## src/rtl/daq_register_bank.sv

```systemverilog
// Control/status register bank with RW, RO, sticky W1C and self-clearing PULSE kinds; reads take 1 cycle.
// Accesses are always accepted (no backpressure); bad accesses raise a one-cycle err strobe.
module daq_register_bank #(
  parameter int                             DATA_W     = 16,
  parameter int                             ADDR_W     = 5,
  parameter int                             NUM_REGS   = 16,
  parameter logic [NUM_REGS-1:0]            RO_MASK    = '0,
  parameter logic [NUM_REGS-1:0]            W1C_MASK   = '0,
  parameter logic [NUM_REGS-1:0]            PULSE_MASK = '0,
  parameter logic [NUM_REGS*DATA_W-1:0]     RESET_VAL  = '0
) (
  input  logic                          clk,
  input  logic                          reset,
  input  logic [ADDR_W-1:0]             addr,
  input  logic                          wr_en,
  input  logic [DATA_W-1:0]             wr_data,
  input  logic                          rd_en,
  output logic [DATA_W-1:0]             rd_data,
  output logic                          rd_valid,
  output logic                          err,
  input  logic [NUM_REGS*DATA_W-1:0]    status_in,
  output logic [NUM_REGS*DATA_W-1:0]    ctrl_out,
  output logic [NUM_REGS-1:0]           wr_strobe
);

  // Overlapping mask bits resolve as RO > W1C > PULSE > RW.
  localparam logic [NUM_REGS-1:0] IS_RO    = RO_MASK;
  localparam logic [NUM_REGS-1:0] IS_W1C   = W1C_MASK & ~RO_MASK;
  localparam logic [NUM_REGS-1:0] IS_PULSE = PULSE_MASK & ~(RO_MASK | W1C_MASK);

  logic [NUM_REGS-1:0][DATA_W-1:0] regs;
  logic [NUM_REGS-1:0][DATA_W-1:0] status;
  logic [NUM_REGS-1:0]             wr_hit;
  logic [DATA_W-1:0]               rd_mux;
  logic                            addr_legal;
  logic                            wr_ro;
  logic                            wr_err;
  logic                            unused_bits;

  assign status     = status_in;
  assign addr_legal = {1'b0, addr} < (ADDR_W+1)'(NUM_REGS);
  assign wr_ro      = |(wr_hit & IS_RO);
  assign wr_err     = wr_en & (~addr_legal | wr_ro);

  // Status slices of RW/PULSE registers and the unused storage of RO registers are intentionally dropped.
  assign unused_bits = ^{status_in, regs};

  // Decoding against the current register contents gives read-before-write for free.
  always_comb begin
    wr_hit = '0;
    rd_mux = '0;
    for (int i = 0; i < NUM_REGS; i++) begin
      if (addr == ADDR_W'(i)) begin
        wr_hit[i] = wr_en;
        rd_mux    = IS_RO[i] ? status[i] : regs[i];
      end
    end
  end

  always_comb begin
    ctrl_out = '0;
    for (int i = 0; i < NUM_REGS; i++) begin
      ctrl_out[i*DATA_W +: DATA_W] = IS_RO[i] ? status[i] : regs[i];
    end
  end

  always_ff @(posedge clk) begin
    if (reset) begin
      for (int i = 0; i < NUM_REGS; i++) begin
        regs[i] <= (IS_RO[i] | IS_W1C[i] | IS_PULSE[i]) ? '0 : RESET_VAL[i*DATA_W +: DATA_W];
      end
      wr_strobe <= '0;
      rd_data   <= '0;
      rd_valid  <= 1'b0;
      err       <= 1'b0;
    end else begin
      for (int i = 0; i < NUM_REGS; i++) begin
        if (IS_RO[i]) begin
          regs[i] <= '0;
        end else if (IS_W1C[i]) begin
          // Status sets are OR-ed in after the clear so a coincident set survives.
          regs[i] <= wr_hit[i] ? ((regs[i] & ~wr_data) | status[i]) : (regs[i] | status[i]);
        end else if (IS_PULSE[i]) begin
          regs[i] <= wr_hit[i] ? wr_data : '0;
        end else if (wr_hit[i]) begin
          regs[i] <= wr_data;
        end
      end
      wr_strobe <= wr_hit & ~IS_RO;
      rd_valid  <= rd_en;
      if (rd_en) begin
        rd_data <= addr_legal ? rd_mux : '0;
      end
      err <= wr_err | (rd_en & ~addr_legal);
    end
  end

endmodule

```

## config.mk

```make
export PLATFORM = ihp-sg13g2
export DESIGN_NAME = daq_register_bank
export DESIGN_NICKNAME = d
export VERILOG_FILES = /design/src/rtl/daq_register_bank.sv
export SDC_FILE = /design/constraint.sdc
export NUM_CORES = 1
export LEC_CHECK = 0
export ABC_CLOCK_PERIOD_IN_PS = 3550
export BUFFER_PORTS_ARGS = -buffer_cell sg13g2_buf_2
export CAP_MARGIN = 20
export CORE_MARGIN = 24
export CORE_UTILIZATION = 45
export DETAILED_ROUTE_END_ITERATION = 6
export HOLD_SLACK_MARGIN = 0.08
export PLACE_DENSITY = 0.74
export REMOVE_ABC_BUFFERS = 1
export SYNTH_ARGS = -nofsm -noshare
export SYNTH_HDL_FRONTEND = slang
export SYNTH_SLANG_ARGS = --single-unit
```

## constraint.sdc

```tcl
create_clock -name clk -period 3.55 [get_ports clk]
set_clock_uncertainty 0.1 [all_clocks]
set_input_delay 0.355 -clock clk [delete_from_list [all_inputs] [get_ports clk]]
set_output_delay 0.355 -clock clk [all_outputs]
set_load 0.02 [all_outputs]
```

==> summary.md, run 1 <==
| Metric | Value |
|---|---|
| Vias in the first global route | 13600 |
| Synthesized flop and latch total | 290 |
| Multiplexer share of the synthesized area | 0.0133 |
| Final hold vios | 0 |
| Average size of a mapped cell | 16.5 µm² |
| Synth top area cells | dfrbpq_1 55%, nand2_1 14%, a21oi_1 9.5%, a22oi_1 3.8%, buf_1 2.1% |
| Worst path max stage delay | 0.51 ns |
| Post-Syn Area | 0.0259 mm² |
| CP Buf/Inv Count | 4 |
| Fmax | 445 MHz |
| Worst-path fanout max | 8 |
| Leakage power | 1640 nW |
| Num rows | 62 |
| GRT Residual Overflow | 0 |
| TritonCTS buffer count | 46 |
| Crit-path cells | buf_2, buf_1, buf_1, or3_1, nor2_1, buf_1, a22oi_1, and4_1, a21oi_1 |
| Commonest cells after routing, fill and taps aside | 497 x nand2_1, 315 x buf_2, 290 x dfrbpq_1, 290 x tiehi, 271 x a21oi_1 |
| Cell repeated most along the worst path | buf_1 |
| Number of max-cap violations | 0 |
| Largest family of logic cells by synthesized area | simple AND/OR/NAND/NOR gates |
| Max-fanout violation count | 0 |
| Worst-margin pin slew | 0.700 ns |
| Drt first pass iters | 5 |
| Max IR drop VDD | 6.18 mV |
| Top FF cell, synth | dfrbpq_1 |
| Final WL | 88300 µm |
| XOR/XNOR Fraction of Synth Area | 0 |
| I/O pin count | 571 |
| DR vias/cell | 6.32 |
| Compound-Gate Fraction of Synth Area | 0.151 |
| DR vias | 14200 |
| Simple-gate portion of the synthesized area | 0.220 |
| Tapcells | 0 |
| Max-slew headroom | 0.721 |
| Commonest non-fill, non-tap cell in the layout | nand2_1 |
| Hold Path Class | in2reg |
| Antenna-violating nets left | 0 |
| Pwr dens | 234 mW/mm² |
| Metal3 WL post-DR | 41900 µm |
| DRC violation count after routing | 0 |
| H-tree levels | 3 |
| Metal2 Wirelength | 39500 µm |
| Worst endpoint data arrival time | 2.32 ns |
| Post-synthesis sequential area ratio | 0.548 |
| Postcts setup bufs | 0 |
| Startpoint types | primary input |
| Distinct cells, synth | 34 |
| Layout overhead on the synthesized area | 25.8% |
| Critical Path RT | 3.63 ns |
| Clock Pin Slew Worst Setup and Hold Paths | 0.03 ns |
| Global-route wire length before repair | 122000 µm |
| Finish-stage setup viols | 0 |
| Top cell type's share of synthesized area | 0.548 |
| Post-Synthesis Cells | 1569 |
| Period utilisation layout | 0.632 |
| CP endpoint kind | flip-flop |
| Post-route cell area | 0.0326 mm² |
| Status | finished clean |
| Longest Clk Path Bufs | 3 |
| Share of cells above drive strength 1 | 0.194 |
| Worst Setup Path Type | in2reg |
| RSZ-0062 raised after global routing | false |
| Largest net degree at the start of global routing | 9 |
| Die Ht | 288 µm |
| Slew Limit Fails | 0 |
| Setup TNS | 0 ns |
| Number of diodes | 0 |
| Worst skew pair latency | 0.31 ns |
| DP HPWL | 70300 µm |
| Initial cell density of the core | 0.461 |
| Initial antenna violation count | 0 |
| WL per Instance | 39.2 µm |
| Placed Area | 0.0306 mm² |
| Die Width | 288 µm |
| NumNets Final | 2531 |
| Top sig layer | Metal5 |
| Core Box Area | 0.0562 mm² |
| Max stage delay cell, worst path | nor2_1 |
| CTS tree | done |
| Yosys warns | 1 |
| Input/output buffers | 314 |
| Cts repair resizes | 0 |
| Fin crit period | 2.24 ns |
| Leading area contributor after synthesis | dfrbpq_1 |
| CTS Sinks | 290 |
| Overall routing resource usage | 0.134 |
| WL Metal4 | 6790 µm |
| Cell family with most CP delay | simple AND/OR/NAND/NOR gates |
| DRC marker count from the first detailed-route iteration | 1313 |
| Die ar. | 0.0830 mm² |
| CTS Root Cell | buf_8 |
| Hold buffers post-CTS | 0 |
| Total Power | 0.00764 W |
| Routability cong. | 0.569 |
per-layer routing:
layer | track usage | up-vias
Metal4 | 0.0102 | 10
Metal1 | - | 6615
Metal2 | 0.306 | 6784
Metal3 | 0.227 | 829
Metal5 | 0 | -
state kept, by name, summed over array words and instances, names as in the netlist:
register,cells
rd_data,16
rd_valid,1
wr_strobe,16
ctrl_out,256
err,1
report_power, final:
part / total, W / switching (W) / internal [W]
Sequential: 0.00448 / 0.0000161 / 0.00446
Combinational: 0.000306 / 0.000233 / 0.0000725
Clock: 0.00285 / 0.000994 / 0.00186
synth_stat cells, types with 2 or more instances:
library cell / number
nor3_2: 4
nand3b_1: 3
inv_1: 9
and2_1: 25
a22oi_1: 91
a21o_1: 3
and3_1: 9
buf_4: 23
buf_1: 75
buf_2: 42
nand3_1: 8
nand4_1: 2
nor2b_2: 3
nand2b_2: 2
a221oi_1: 9
nor2_2: 12
a21oi_2: 10
dfrbpq_1: 290
nand2_1: 497
buf_8: 18
nor2_1: 22
nor2b_1: 4
or3_1: 3
mux2_1: 19
a21oi_1: 271
nor3_1: 4
nor4_1: 4
nand2_2: 41
nand2b_1: 8
o21ai_1: 18
and4_1: 32
or2_1: 6
worst paths after layout:
kind	start	to	slack, ns	cells after the start
setup / recovery	addr[0]	rd_data[3]$_SDFFE_PP0P_	1.31	9
hold / removal	wr_data[2]	ctrl_out[2]$_SDFFE_PP0P_	0.12	3
setup reg to reg	ctrl_out[97]$_SDFFE_PP0P_	rd_data[1]$_SDFFE_PP0P_	2.48	4
hold reg to reg	ctrl_out[148]$_SDFFE_PP0P_	ctrl_out[148]$_SDFFE_PP0P_	0.21	2
per-stage QoR:
| stage | hold slack [ns] | worst slack (ns) | instances | utilization |
|---|---|---|---|---|
| floorplan | 0.239 | 1.92 | 1700 | - |
| global placement | 0.199 | 1.10 | 2202 | 0.543 |
| detailed placement | 0.202 | 1.02 | 2202 | 0.543 |
| CTS | 0.0952 | 1.38 | 2252 | 0.580 |
| global route | 0.100 | 1.24 | 2252 | 0.580 |
| finish | 0.123 | 1.31 | 2252 | 0.580 |
tightest hold or removal path: stages:
cell and delay (ns):
buf_2 0.06, nand2_1 0.03, a21oi_1 0.05
final cells by class:
class | instances | area, µm²
fill | 3049 | 23600
sequential | 290 | 14200
multi-input combinational | 1111 | 9980
timing repair buffer | 502 | 4210
tie | 290 | 2100
clock buffer | 50 | 2070
inverter | 9 | 49.0
kinds of logic after synthesis:
| logic type | count (synthesis) |
|---|---|
| other cells | 1 |
| simple gates | 690 |
| mux | 19 |
| buf+inv | 167 |
| flops | 290 |
| compound gates | 402 |
Power figures use the tool's default switching activity.
==> run 2: changes to the inputs <==
--- a/config.mk
+++ b/config.mk
@@ -5,14 +5,15 @@
 export SDC_FILE = /design/constraint.sdc
 export NUM_CORES = 1
 export LEC_CHECK = 0
-export ABC_CLOCK_PERIOD_IN_PS = 3550
+export ABC_AREA = 1
+export ABC_CLOCK_PERIOD_IN_PS = 2100
 export BUFFER_PORTS_ARGS = -buffer_cell sg13g2_buf_2
 export CAP_MARGIN = 20
 export CORE_MARGIN = 24
 export CORE_UTILIZATION = 45
 export DETAILED_ROUTE_END_ITERATION = 6
 export HOLD_SLACK_MARGIN = 0.08
-export PLACE_DENSITY = 0.74
+export PLACE_DENSITY = 0.73
 export REMOVE_ABC_BUFFERS = 1
 export SYNTH_ARGS = -nofsm -noshare
 export SYNTH_HDL_FRONTEND = slang
==> constraint.sdc (replaced) <==
create_clock -name clk -period 2.1 [get_ports clk]
set_clock_uncertainty 0.1 [all_clocks]
set_input_delay 0.21 -clock clk [delete_from_list [all_inputs] [get_ports clk]]
set_output_delay 0.21 -clock clk [all_outputs]
set_load 0.02 [all_outputs]
==> run 2 against run 1 <==
Clock-buffer cell count unchanged. First-iteration DRC count is 22% lower. Sequential share of layout area is 2.1 points lower. Via count rose by 2.3%. Clock power up 70%. Critical path depth up 1.
==> summary.md, run 2 <==
| Metric | Value |
|---|---|
| Status | finished clean (unchanged) |
| RSZ-0062 raised after global routing | false (unchanged) |
| Slew Limit Fails | 0 (unchanged) |
| Post-Synthesis Cells | 1820 (was 1569) |
| Worst endpoint data arrival time | 2.06 ns (was 2.32 ns) |
| Max reg flops | 256 (unchanged) |
| CTS Sinks | 290 (unchanged) |
| Layout overhead on the synthesized area | 27.9% (was 25.8%) |
| WL Metal4 | 4720 µm (was 6790 µm) |
| Worst hold path cell count | 4 (was 3) |
| DRC marker count from the first detailed-route iteration | 1029 (was 1313) |
| Postcts setup bufs | 0 (unchanged) |
| Leakage power | 1670 nW (was 1640 nW) |
| CTS Root Cell | buf_8 (unchanged) |
| Sequential share of power | 0.580 (was 0.587) |
| Metal2 Wirelength | 38900 µm (was 39500 µm) |
| WL per Instance | 31.4 µm (was 39.2 µm) |
| I/O pin count | 571 (unchanged) |
| Longest Clk Path Bufs | 3 (unchanged) |
| Switching part of the total power | 0.169 (was 0.163) |
| Worst skew pair latency | 0.31 ns (about the same) |
| Reg2Reg Depth | 7 (was 4) |
| Period utilisation layout | 0.939 |
| P_sw | 0.00222 W (was 0.00124 W) |
| Leading area contributor after synthesis | dfrbpq_1 (unchanged) |
| Max IR drop VDD | 9.54 mV (was 6.18 mV) |
| Commonest non-fill, non-tap cell in the layout | buf_2 (was nand2_1) |
| Distinct cells, synth | 19 (was 34) |
| Final WL | 80400 µm (was 88300 µm) |
| Finish-stage setup viols | 0 (unchanged) |
| Tapcells | 0 (unchanged) |
| Number of max-cap violations | 0 (unchanged) |
| GRT Residual Overflow | 0 (unchanged) |
| Post-synthesis sequential area ratio | 0.530 (was 0.548) |
| Clock Pin Slew Worst Setup and Hold Paths | 0.03 ns (about the same) |
| Synthesized flop and latch total | 290 (unchanged) |
| Num rows | 63 (was 62) |
| Worst-path fanout max | 8 (unchanged) |
| DR vias/cell | 5.69 (was 6.32) |
| Metal3 WL post-DR | 36800 µm (was 41900 µm) |
| Die Ht | 292 µm (was 288 µm) |
| Yosys warns | 1 (unchanged) |
| NumNets Final | 2841 (was 2531) |
| Routability cong. | 0.575 (was 0.569) |
| Pwr dens | 384 mW/mm² (was 234 mW/mm²) |
| Average size of a mapped cell | 14.7 µm² (was 16.5 µm²) |
| Synth top area cells | dfrbpq_1 53%, a21oi_1 9.2%, o21ai_1 9.2%, nand3_1 6.6%, inv_1 5.6% (was dfrbpq_1 55%, nand2_1 14%, a21oi_1 9.5%, a22oi_1 3.8%, buf_1 2.1%) |
| Top cell type's share of synthesized area | 0.530 (was 0.548) |
| Die Width | 292 µm (was 288 µm) |
| Post-Syn Area | 0.0268 mm² (was 0.0259 mm²) |
| Global-route wire length before repair | 115000 µm (was 122000 µm) |
| Top FF cell, synth | dfrbpq_1 (unchanged) |
| Fmax | 507 MHz |
| Critical Path RT | 2.19 ns (was 3.63 ns) |
| Initial cell density of the core | 0.461 (about the same) |
| Setup TNS | 0 ns (unchanged) |
| CTS tree | done (unchanged) |
| H-tree levels | 3 (unchanged) |
| Total Power | 0.0131 W (was 0.00764 W) |
| Internal | 0.0109 W (was 0.00639 W) |
| FILL cells | 3204 (was 3049) |
| Largest net degree at the start of global routing | 9 (unchanged) |
| Input/output buffers | 314 (unchanged) |
| Multi-input gate area | 0.00925 mm² (was 0.00998 mm²) |
| Final hold vios | 0 (unchanged) |
| Gate power share | 0.050 (was 0.040) |
| DP HPWL | 64300 µm (was 70300 µm) |
| Most numerous cell in the Yosys netlist | dfrbpq_1 (was nand2_1) |
| Share of cells above drive strength 1 | 0.165 (was 0.194) |
| DR vias | 14600 (was 14200) |
| TritonCTS buffer count | 46 (unchanged) |
| DRC violation count after routing | 0 (unchanged) |
| Reg area | 0.0142 mm² (unchanged) |
| Power share of the clock group | 0.369 (was 0.373) |
| Max-slew headroom | 0.833 (was 0.721) |
| Synth cell count leaders | 290 x dfrbpq_1, 277 x inv_1, 272 x a21oi_1, 272 x o21ai_1, 194 x nand3_1 (was 497 x nand2_1, 290 x dfrbpq_1, 271 x a21oi_1, 91 x a22oi_1, 75 x buf_1) |
| Worst-margin pin slew | 0.418 ns (was 0.700 ns) |
| Vias in the first global route | 14300 (was 13600) |
| Number of diodes | 0 (unchanged) |
| CP endpoint kind | flip-flop (unchanged) |
| Antenna-violating nets left | 0 (unchanged) |
| Startpoint types | primary input (unchanged) |
| Overall routing resource usage | 0.121 (was 0.134) |
| Commonest cells after routing, fill and taps aside | 343 x buf_2, 290 x dfrbpq_1, 290 x tiehi, 277 x inv_1 (was 497 x nand2_1, 315 x buf_2, 290 x dfrbpq_1, 290 x tiehi, 271 x a21oi_1) |
| Core Box Area | 0.0581 mm² (was 0.0562 mm²) |
| Fin crit period | 1.97 ns |
| Pre-CTS WS | 0.250 ns (was 1.02 ns) |
| Drt first pass iters | 5 (unchanged) |
| Max-fanout violation count | 0 (unchanged) |
| Initial antenna violation count | 0 (unchanged) |
| Worst Slack Setup Final | 0.128 ns (was 1.31 ns) |
| Hold Path Class | in2reg (unchanged) |
| Worst Setup Path Type | in2reg (unchanged) |
| Die ar. | 0.0852 mm² (was 0.0830 mm²) |
## run 2: per-layer routing
metal / vias up / GRT usage / part of all wire
Metal2: 6695 / 0.288 / 0.48
Metal3: 561 / 0.197 / 0.46
Metal5: - / 0 / 0.00029
Metal4: 4 / 0.00926 / 0.059
Metal1: 7309 / - / -
## run 2: repair_timing
action                                  CTS  global route
endpoints found under the setup margin    0             1
hold endpoints to repair                 35             0
hold buffers                             15             0
resized for setup                         0             1
## run 2: cells by family after synthesis
kind of cell / synth area share
AO/OA/AOI/OAI: 0.184
buffers and inverters: 0.124
flip-flops: 0.530
other: 0.000271
AND/OR/NAND/NOR: 0.161
## run 2: cell type report
cell class | instances | area share
clock buffer | 50 | 0.0605
sequential | 290 | 0.415
multi-input combinational | 1069 | 0.270
timing repair buffer | 580 | 0.148
inverter | 283 | 0.0454
tie | 290 | 0.0615
## run 2: worst max-delay path, cell delays in order
cell and delay, ns:
dlygate4sd3_1 0.38, buf_2 0.12, inv_4 0.04, nand3_1 0.26, nor2_2 0.21, nand2_1 0.35, buf_4 0.21, buf_1 0.13
o21ai_1 0.10, a21oi_1 0.05
## run 2: per-stage QoR
stage / hold WS (ns) / util / instances / cell area (µm²)
after floorplan: 0.166 / - / 1932 / 27100
after global placement: 0.186 / 0.550 / 2497 / 31900
after detailed placement: 0.188 / 0.550 / 2497 / 31900
after CTS: 0.127 / 0.590 / 2562 / 34200
after global routing: 0.140 / 0.590 / 2562 / 34200
final: 0.154 / 0.590 / 2562 / 34200
## run 2: power by group through the flow
stage | clock [W] | combinational (W) | sequential [W]
after global placement | 0 | 0.000614 | 0.00768
after global routing | 0.00504 | 0.000730 | 0.00763
final | 0.00485 | 0.000663 | 0.00762
after CTS | 0.00483 | 0.000647 | 0.00762
after floorplan | 0 | 0.000379 | 0.00772
after detailed placement | 0 | 0.000626 | 0.00768
## run 2: final timing paths
path	start	endpoint	slack [ns]
max	addr[4]	ctrl_out[254]$_SDFFE_PP0P_	0.13
min	rd_en	rd_data[10]$_SDFFE_PP0P_	0.15
max reg2reg	ctrl_out[119]$_SDFFE_PP0P_	rd_data[7]$_SDFFE_PP0P_	1.13
min reg2reg	ctrl_out[64]$_SDFFE_PP0P_	ctrl_out[64]$_SDFFE_PP0P_	0.20
==> run 3: changes to the inputs <==
--- a/config.mk
+++ b/config.mk
@@ -5,15 +5,16 @@
 export SDC_FILE = /design/constraint.sdc
 export NUM_CORES = 1
 export LEC_CHECK = 0
-export ABC_AREA = 1
 export ABC_CLOCK_PERIOD_IN_PS = 2100
 export BUFFER_PORTS_ARGS = -buffer_cell sg13g2_buf_2
 export CAP_MARGIN = 20
+export CELL_PAD_IN_SITES_DETAIL_PLACEMENT = 0
+export CELL_PAD_IN_SITES_GLOBAL_PLACEMENT = 2
 export CORE_MARGIN = 24
-export CORE_UTILIZATION = 45
+export CORE_UTILIZATION = 31
 export DETAILED_ROUTE_END_ITERATION = 6
 export HOLD_SLACK_MARGIN = 0.08
-export PLACE_DENSITY = 0.73
+export PLACE_DENSITY_LB_ADDON = 0.1
 export REMOVE_ABC_BUFFERS = 1
 export SYNTH_ARGS = -nofsm -noshare
 export SYNTH_HDL_FRONTEND = slang
==> run 3 against run 2 <==
Sequential cell count is the same. Fmax is 6.4% higher. Largest power group unchanged. Hold slack gained 0.051 ns. Non-clock buffer count shrank 23. Critical path depth is 2 lower. Total power up 2.4%. Register-to-register slack worse by 0.14 ns. Via count fell by 6.7%. Routed wire length grew 25%. Die area rose by 33%. Highest routed layer unchanged. First-iteration DRC count is 22% lower.
==> summary.md, run 3 (synthesis results as in run 1) <==
| Metric | Value |
|---|---|
| Worst hold path cell count | 4 (unchanged) |
| Worst-path fanout max | 8 (unchanged) |
| Hold Path Class | in2reg (unchanged) |
| DRC violation count after routing | 0 (unchanged) |
| Worst Setup Path Type | in2reg (unchanged) |
| Max-slew headroom | 0.801 (was 0.833) |
| Longest Clk Path Bufs | 3 (unchanged) |
| Number of diodes | 0 (unchanged) |
| H-tree levels | 3 (unchanged) |
| NumNets Final | 2586 (was 2841) |
| Startpoint types | primary input (unchanged) |
| Metal2 Wirelength | 49100 µm (was 38900 µm) |
| Num rows | 75 (was 63) |
| Drt first pass iters | 5 (unchanged) |
| Pre-CTS WS | 0.0715 ns (was 0.250 ns) |
| Largest net degree at the start of global routing | 9 (unchanged) |
| Clock Pin Slew Worst Setup and Hold Paths | 0.03 ns (about the same) |
| Fin crit period | 1.85 ns (was 1.97 ns) |
| Slew Limit Fails | 0 (unchanged) |
| Max IR drop VDD | 9.29 mV (was 9.54 mV) |
| Worst endpoint data arrival time | 1.91 ns (was 2.06 ns) |
| Vias in the first global route | 13800 (was 14300) |
| RSZ-0062 raised after global routing | false (unchanged) |
| CTS Sinks | 290 (unchanged) |
| Setup TNS | 0 ns (unchanged) |
| Leakage power | 3180 nW (was 1670 nW) |
| Crit Reg-Reg Endpoint | rd_data[8]$_SDFFE_PP0P_ (was rd_data[7]$_SDFFE_PP0P_) |
| I/O pin count | 571 (unchanged) |
| Critical Path RT | 2.16 ns (was 2.19 ns) |
| CP endpoint kind | flip-flop (unchanged) |
| Initial antenna violation count | 0 (unchanged) |
| Tapcells | 0 (unchanged) |
| Routability cong. | 0.533 (was 0.575) |
| TritonCTS buffer count | 46 (unchanged) |
| Die Ht | 337 µm (was 292 µm) |
| CTS Root Cell | buf_16 (was buf_8) |
| Worst skew pair latency | 0.28 ns (was 0.31 ns) |
| Cell repeated most along the worst path | buf_1 |
| CTS tree | done (unchanged) |
| Antenna-violating nets left | 0 (unchanged) |
| Layout overhead on the synthesized area | 29.8% (was 27.9%) |
| Metal3 WL post-DR | 47900 µm (was 36800 µm) |
| WL Metal4 | 3160 µm (was 4720 µm) |
| Finish-stage setup viols | 0 (unchanged) |
| Worst-margin pin slew | 0.498 ns (was 0.418 ns) |
| DR vias | 13600 (was 14600) |
| Pwr dens | 400 mW/mm² (was 384 mW/mm²) |
| Die ar. | 0.114 mm² (was 0.0852 mm²) |
| Flop2flop setup slack | 0.99 ns (was 1.13 ns) |
| Die Width | 337 µm (was 292 µm) |
| Hold EP | ctrl_out[105]$_SDFFE_PP0P_ (was rd_data[10]$_SDFFE_PP0P_) |
| Period utilisation layout | 0.883 (was 0.939) |
| WL per Instance | 43.4 µm (was 31.4 µm) |
| DR vias/cell | 5.90 (was 5.69) |
| RR Startpoint | ctrl_out[200]$_SDFFE_PP0P_ (was ctrl_out[119]$_SDFFE_PP0P_) |
| Worst path max stage delay | 0.38 ns (about the same) |
| Number of max-cap violations | 0 (unchanged) |
| Hold path start | wr_data[9] (was rd_en) |
| DP HPWL | 79800 µm (was 64300 µm) |
| Commonest non-fill, non-tap cell in the layout | nand2_1 (was buf_2) |
| Max reg flops | 256 (unchanged) |
| Reg2Reg Depth | 5 (was 7) |
| Core Box Area | 0.0819 mm² (was 0.0581 mm²) |
| Input/output buffers | 314 (unchanged) |
| GRT Residual Overflow | 0 (unchanged) |
| Postcts setup bufs | 0 (unchanged) |
| Max-fanout violation count | 0 (unchanged) |
| Status | finished clean (unchanged) |
| Initial cell density of the core | 0.316 (was 0.461) |
| Fmax | 539 MHz (was 507 MHz) |
| Worst Slack Setup Final | 0.246 ns (was 0.128 ns) |
| Commonest cells after routing, fill and taps aside | 497 x nand2_1, 356 x buf_2, 290 x dfrbpq_1, 290 x tiehi, 271 x a21oi_1 (was 343 x buf_2, 290 x dfrbpq_1, 290 x tiehi, 277 x inv_1) |
| CP Buf/Inv Count | 7 (was 5) |
| Share of cells above drive strength 1 | 0.216 (was 0.165) |
| Final hold vios | 0 (unchanged) |
| Global-route wire length before repair | 134000 µm (was 115000 µm) |
| DRC marker count from the first detailed-route iteration | 805 (was 1029) |
| Overall routing resource usage | 0.113 (was 0.121) |
| Cell family with most CP delay | buffers and inverters (unchanged) |
| Crit-path cells | dlygate4sd3_1, buf_2, buf_1, buf_1, buf_1, buf_1, nor3_1, dlygate4sd3_1 (was dlygate4sd3_1, buf_2, inv_4, nand3_1, nor2_2, nand2_1, buf_4, buf_1, o21ai_1, a21oi_1) |
| Max stage delay cell, worst path | dlygate4sd3_1 (unchanged) |
| Final WL | 100000 µm (was 80400 µm) |
==> run 3: area by class of cell <==
class	count	area, µm²
inverter	9	49.0
fill	5157	48300
multi-input combinational	1111	9980
sequential	290	14200
clock buffer	50	2270
tie	290	2100
timing repair buffer	557	5030
==> run 3: metal layers <==
metal / vias up / GRT usage / part of all wire
Metal2: 6516 / 0.260 / 0.49
Metal4: 6 / 0.00318 / 0.031
Metal5: - / 0 / 0.00041
Metal1: 6726 / - / -
Metal3: 352 / 0.194 / 0.48
==> run 3: where the power goes <==
part	switching [W]	total [W]	internal [W]
clock	0.00184	0.00531	0.00346
sequential	0.0000273	0.00758	0.00755
combinational	0.000414	0.000566	0.000152
==> run 3: tightest hold or removal path: cells and delay by family <==
family                 cells  cell delay [ns]
AOI/OAI and AO/OA          1             0.05
buffers and inverters      2             0.22
and+or+nand+nor            1             0.06
==> run 3: worst max path at each step <==
| stage | startpoint | end | slack [ns] | cells after the start |
|---|---|---|---|---|
| final | reset | err$_SDFF_PP0_ | 0.25 | 8 |
| after global routing | reset | err$_SDFF_PP0_ | 0.16 | 8 |
| after CTS | reset | err$_SDFF_PP0_ | 0.27 | 8 |
| after detailed placement | addr[1] | rd_data[10]$_SDFFE_PP0P_ | 0.07 | 8 |
| after global placement | addr[1] | rd_data[10]$_SDFFE_PP0P_ | 0.04 | 8 |
| after floorplan | addr[4] | ctrl_out[51]$_SDFFE_PP0P_ | 0.61 | 5 |
==> run 3: stage by stage <==
step | hold slack [ns] | total power (W) | instance area, µm² | util | std cells
2_1_floorplan | 0.160 | 0.00781 | 26300 | - | 1700
3_3_place_gp | 0.196 | 0.00817 | 31100 | 0.380 | 2240
3_5_place_dp | 0.201 | 0.00818 | 31100 | 0.380 | 2240
4_1_cts | 0.165 | 0.0134 | 33600 | 0.411 | 2307
5_1_grt | 0.186 | 0.0137 | 33600 | 0.411 | 2307
6_report | 0.205 | 0.0135 | 33600 | 0.411 | 2307
==> run 3: timing repair <==
item	in CTS	in global routing
endpoints found under the hold margin	38	0
hold buffers	17	0
gates resized for setup	0	0
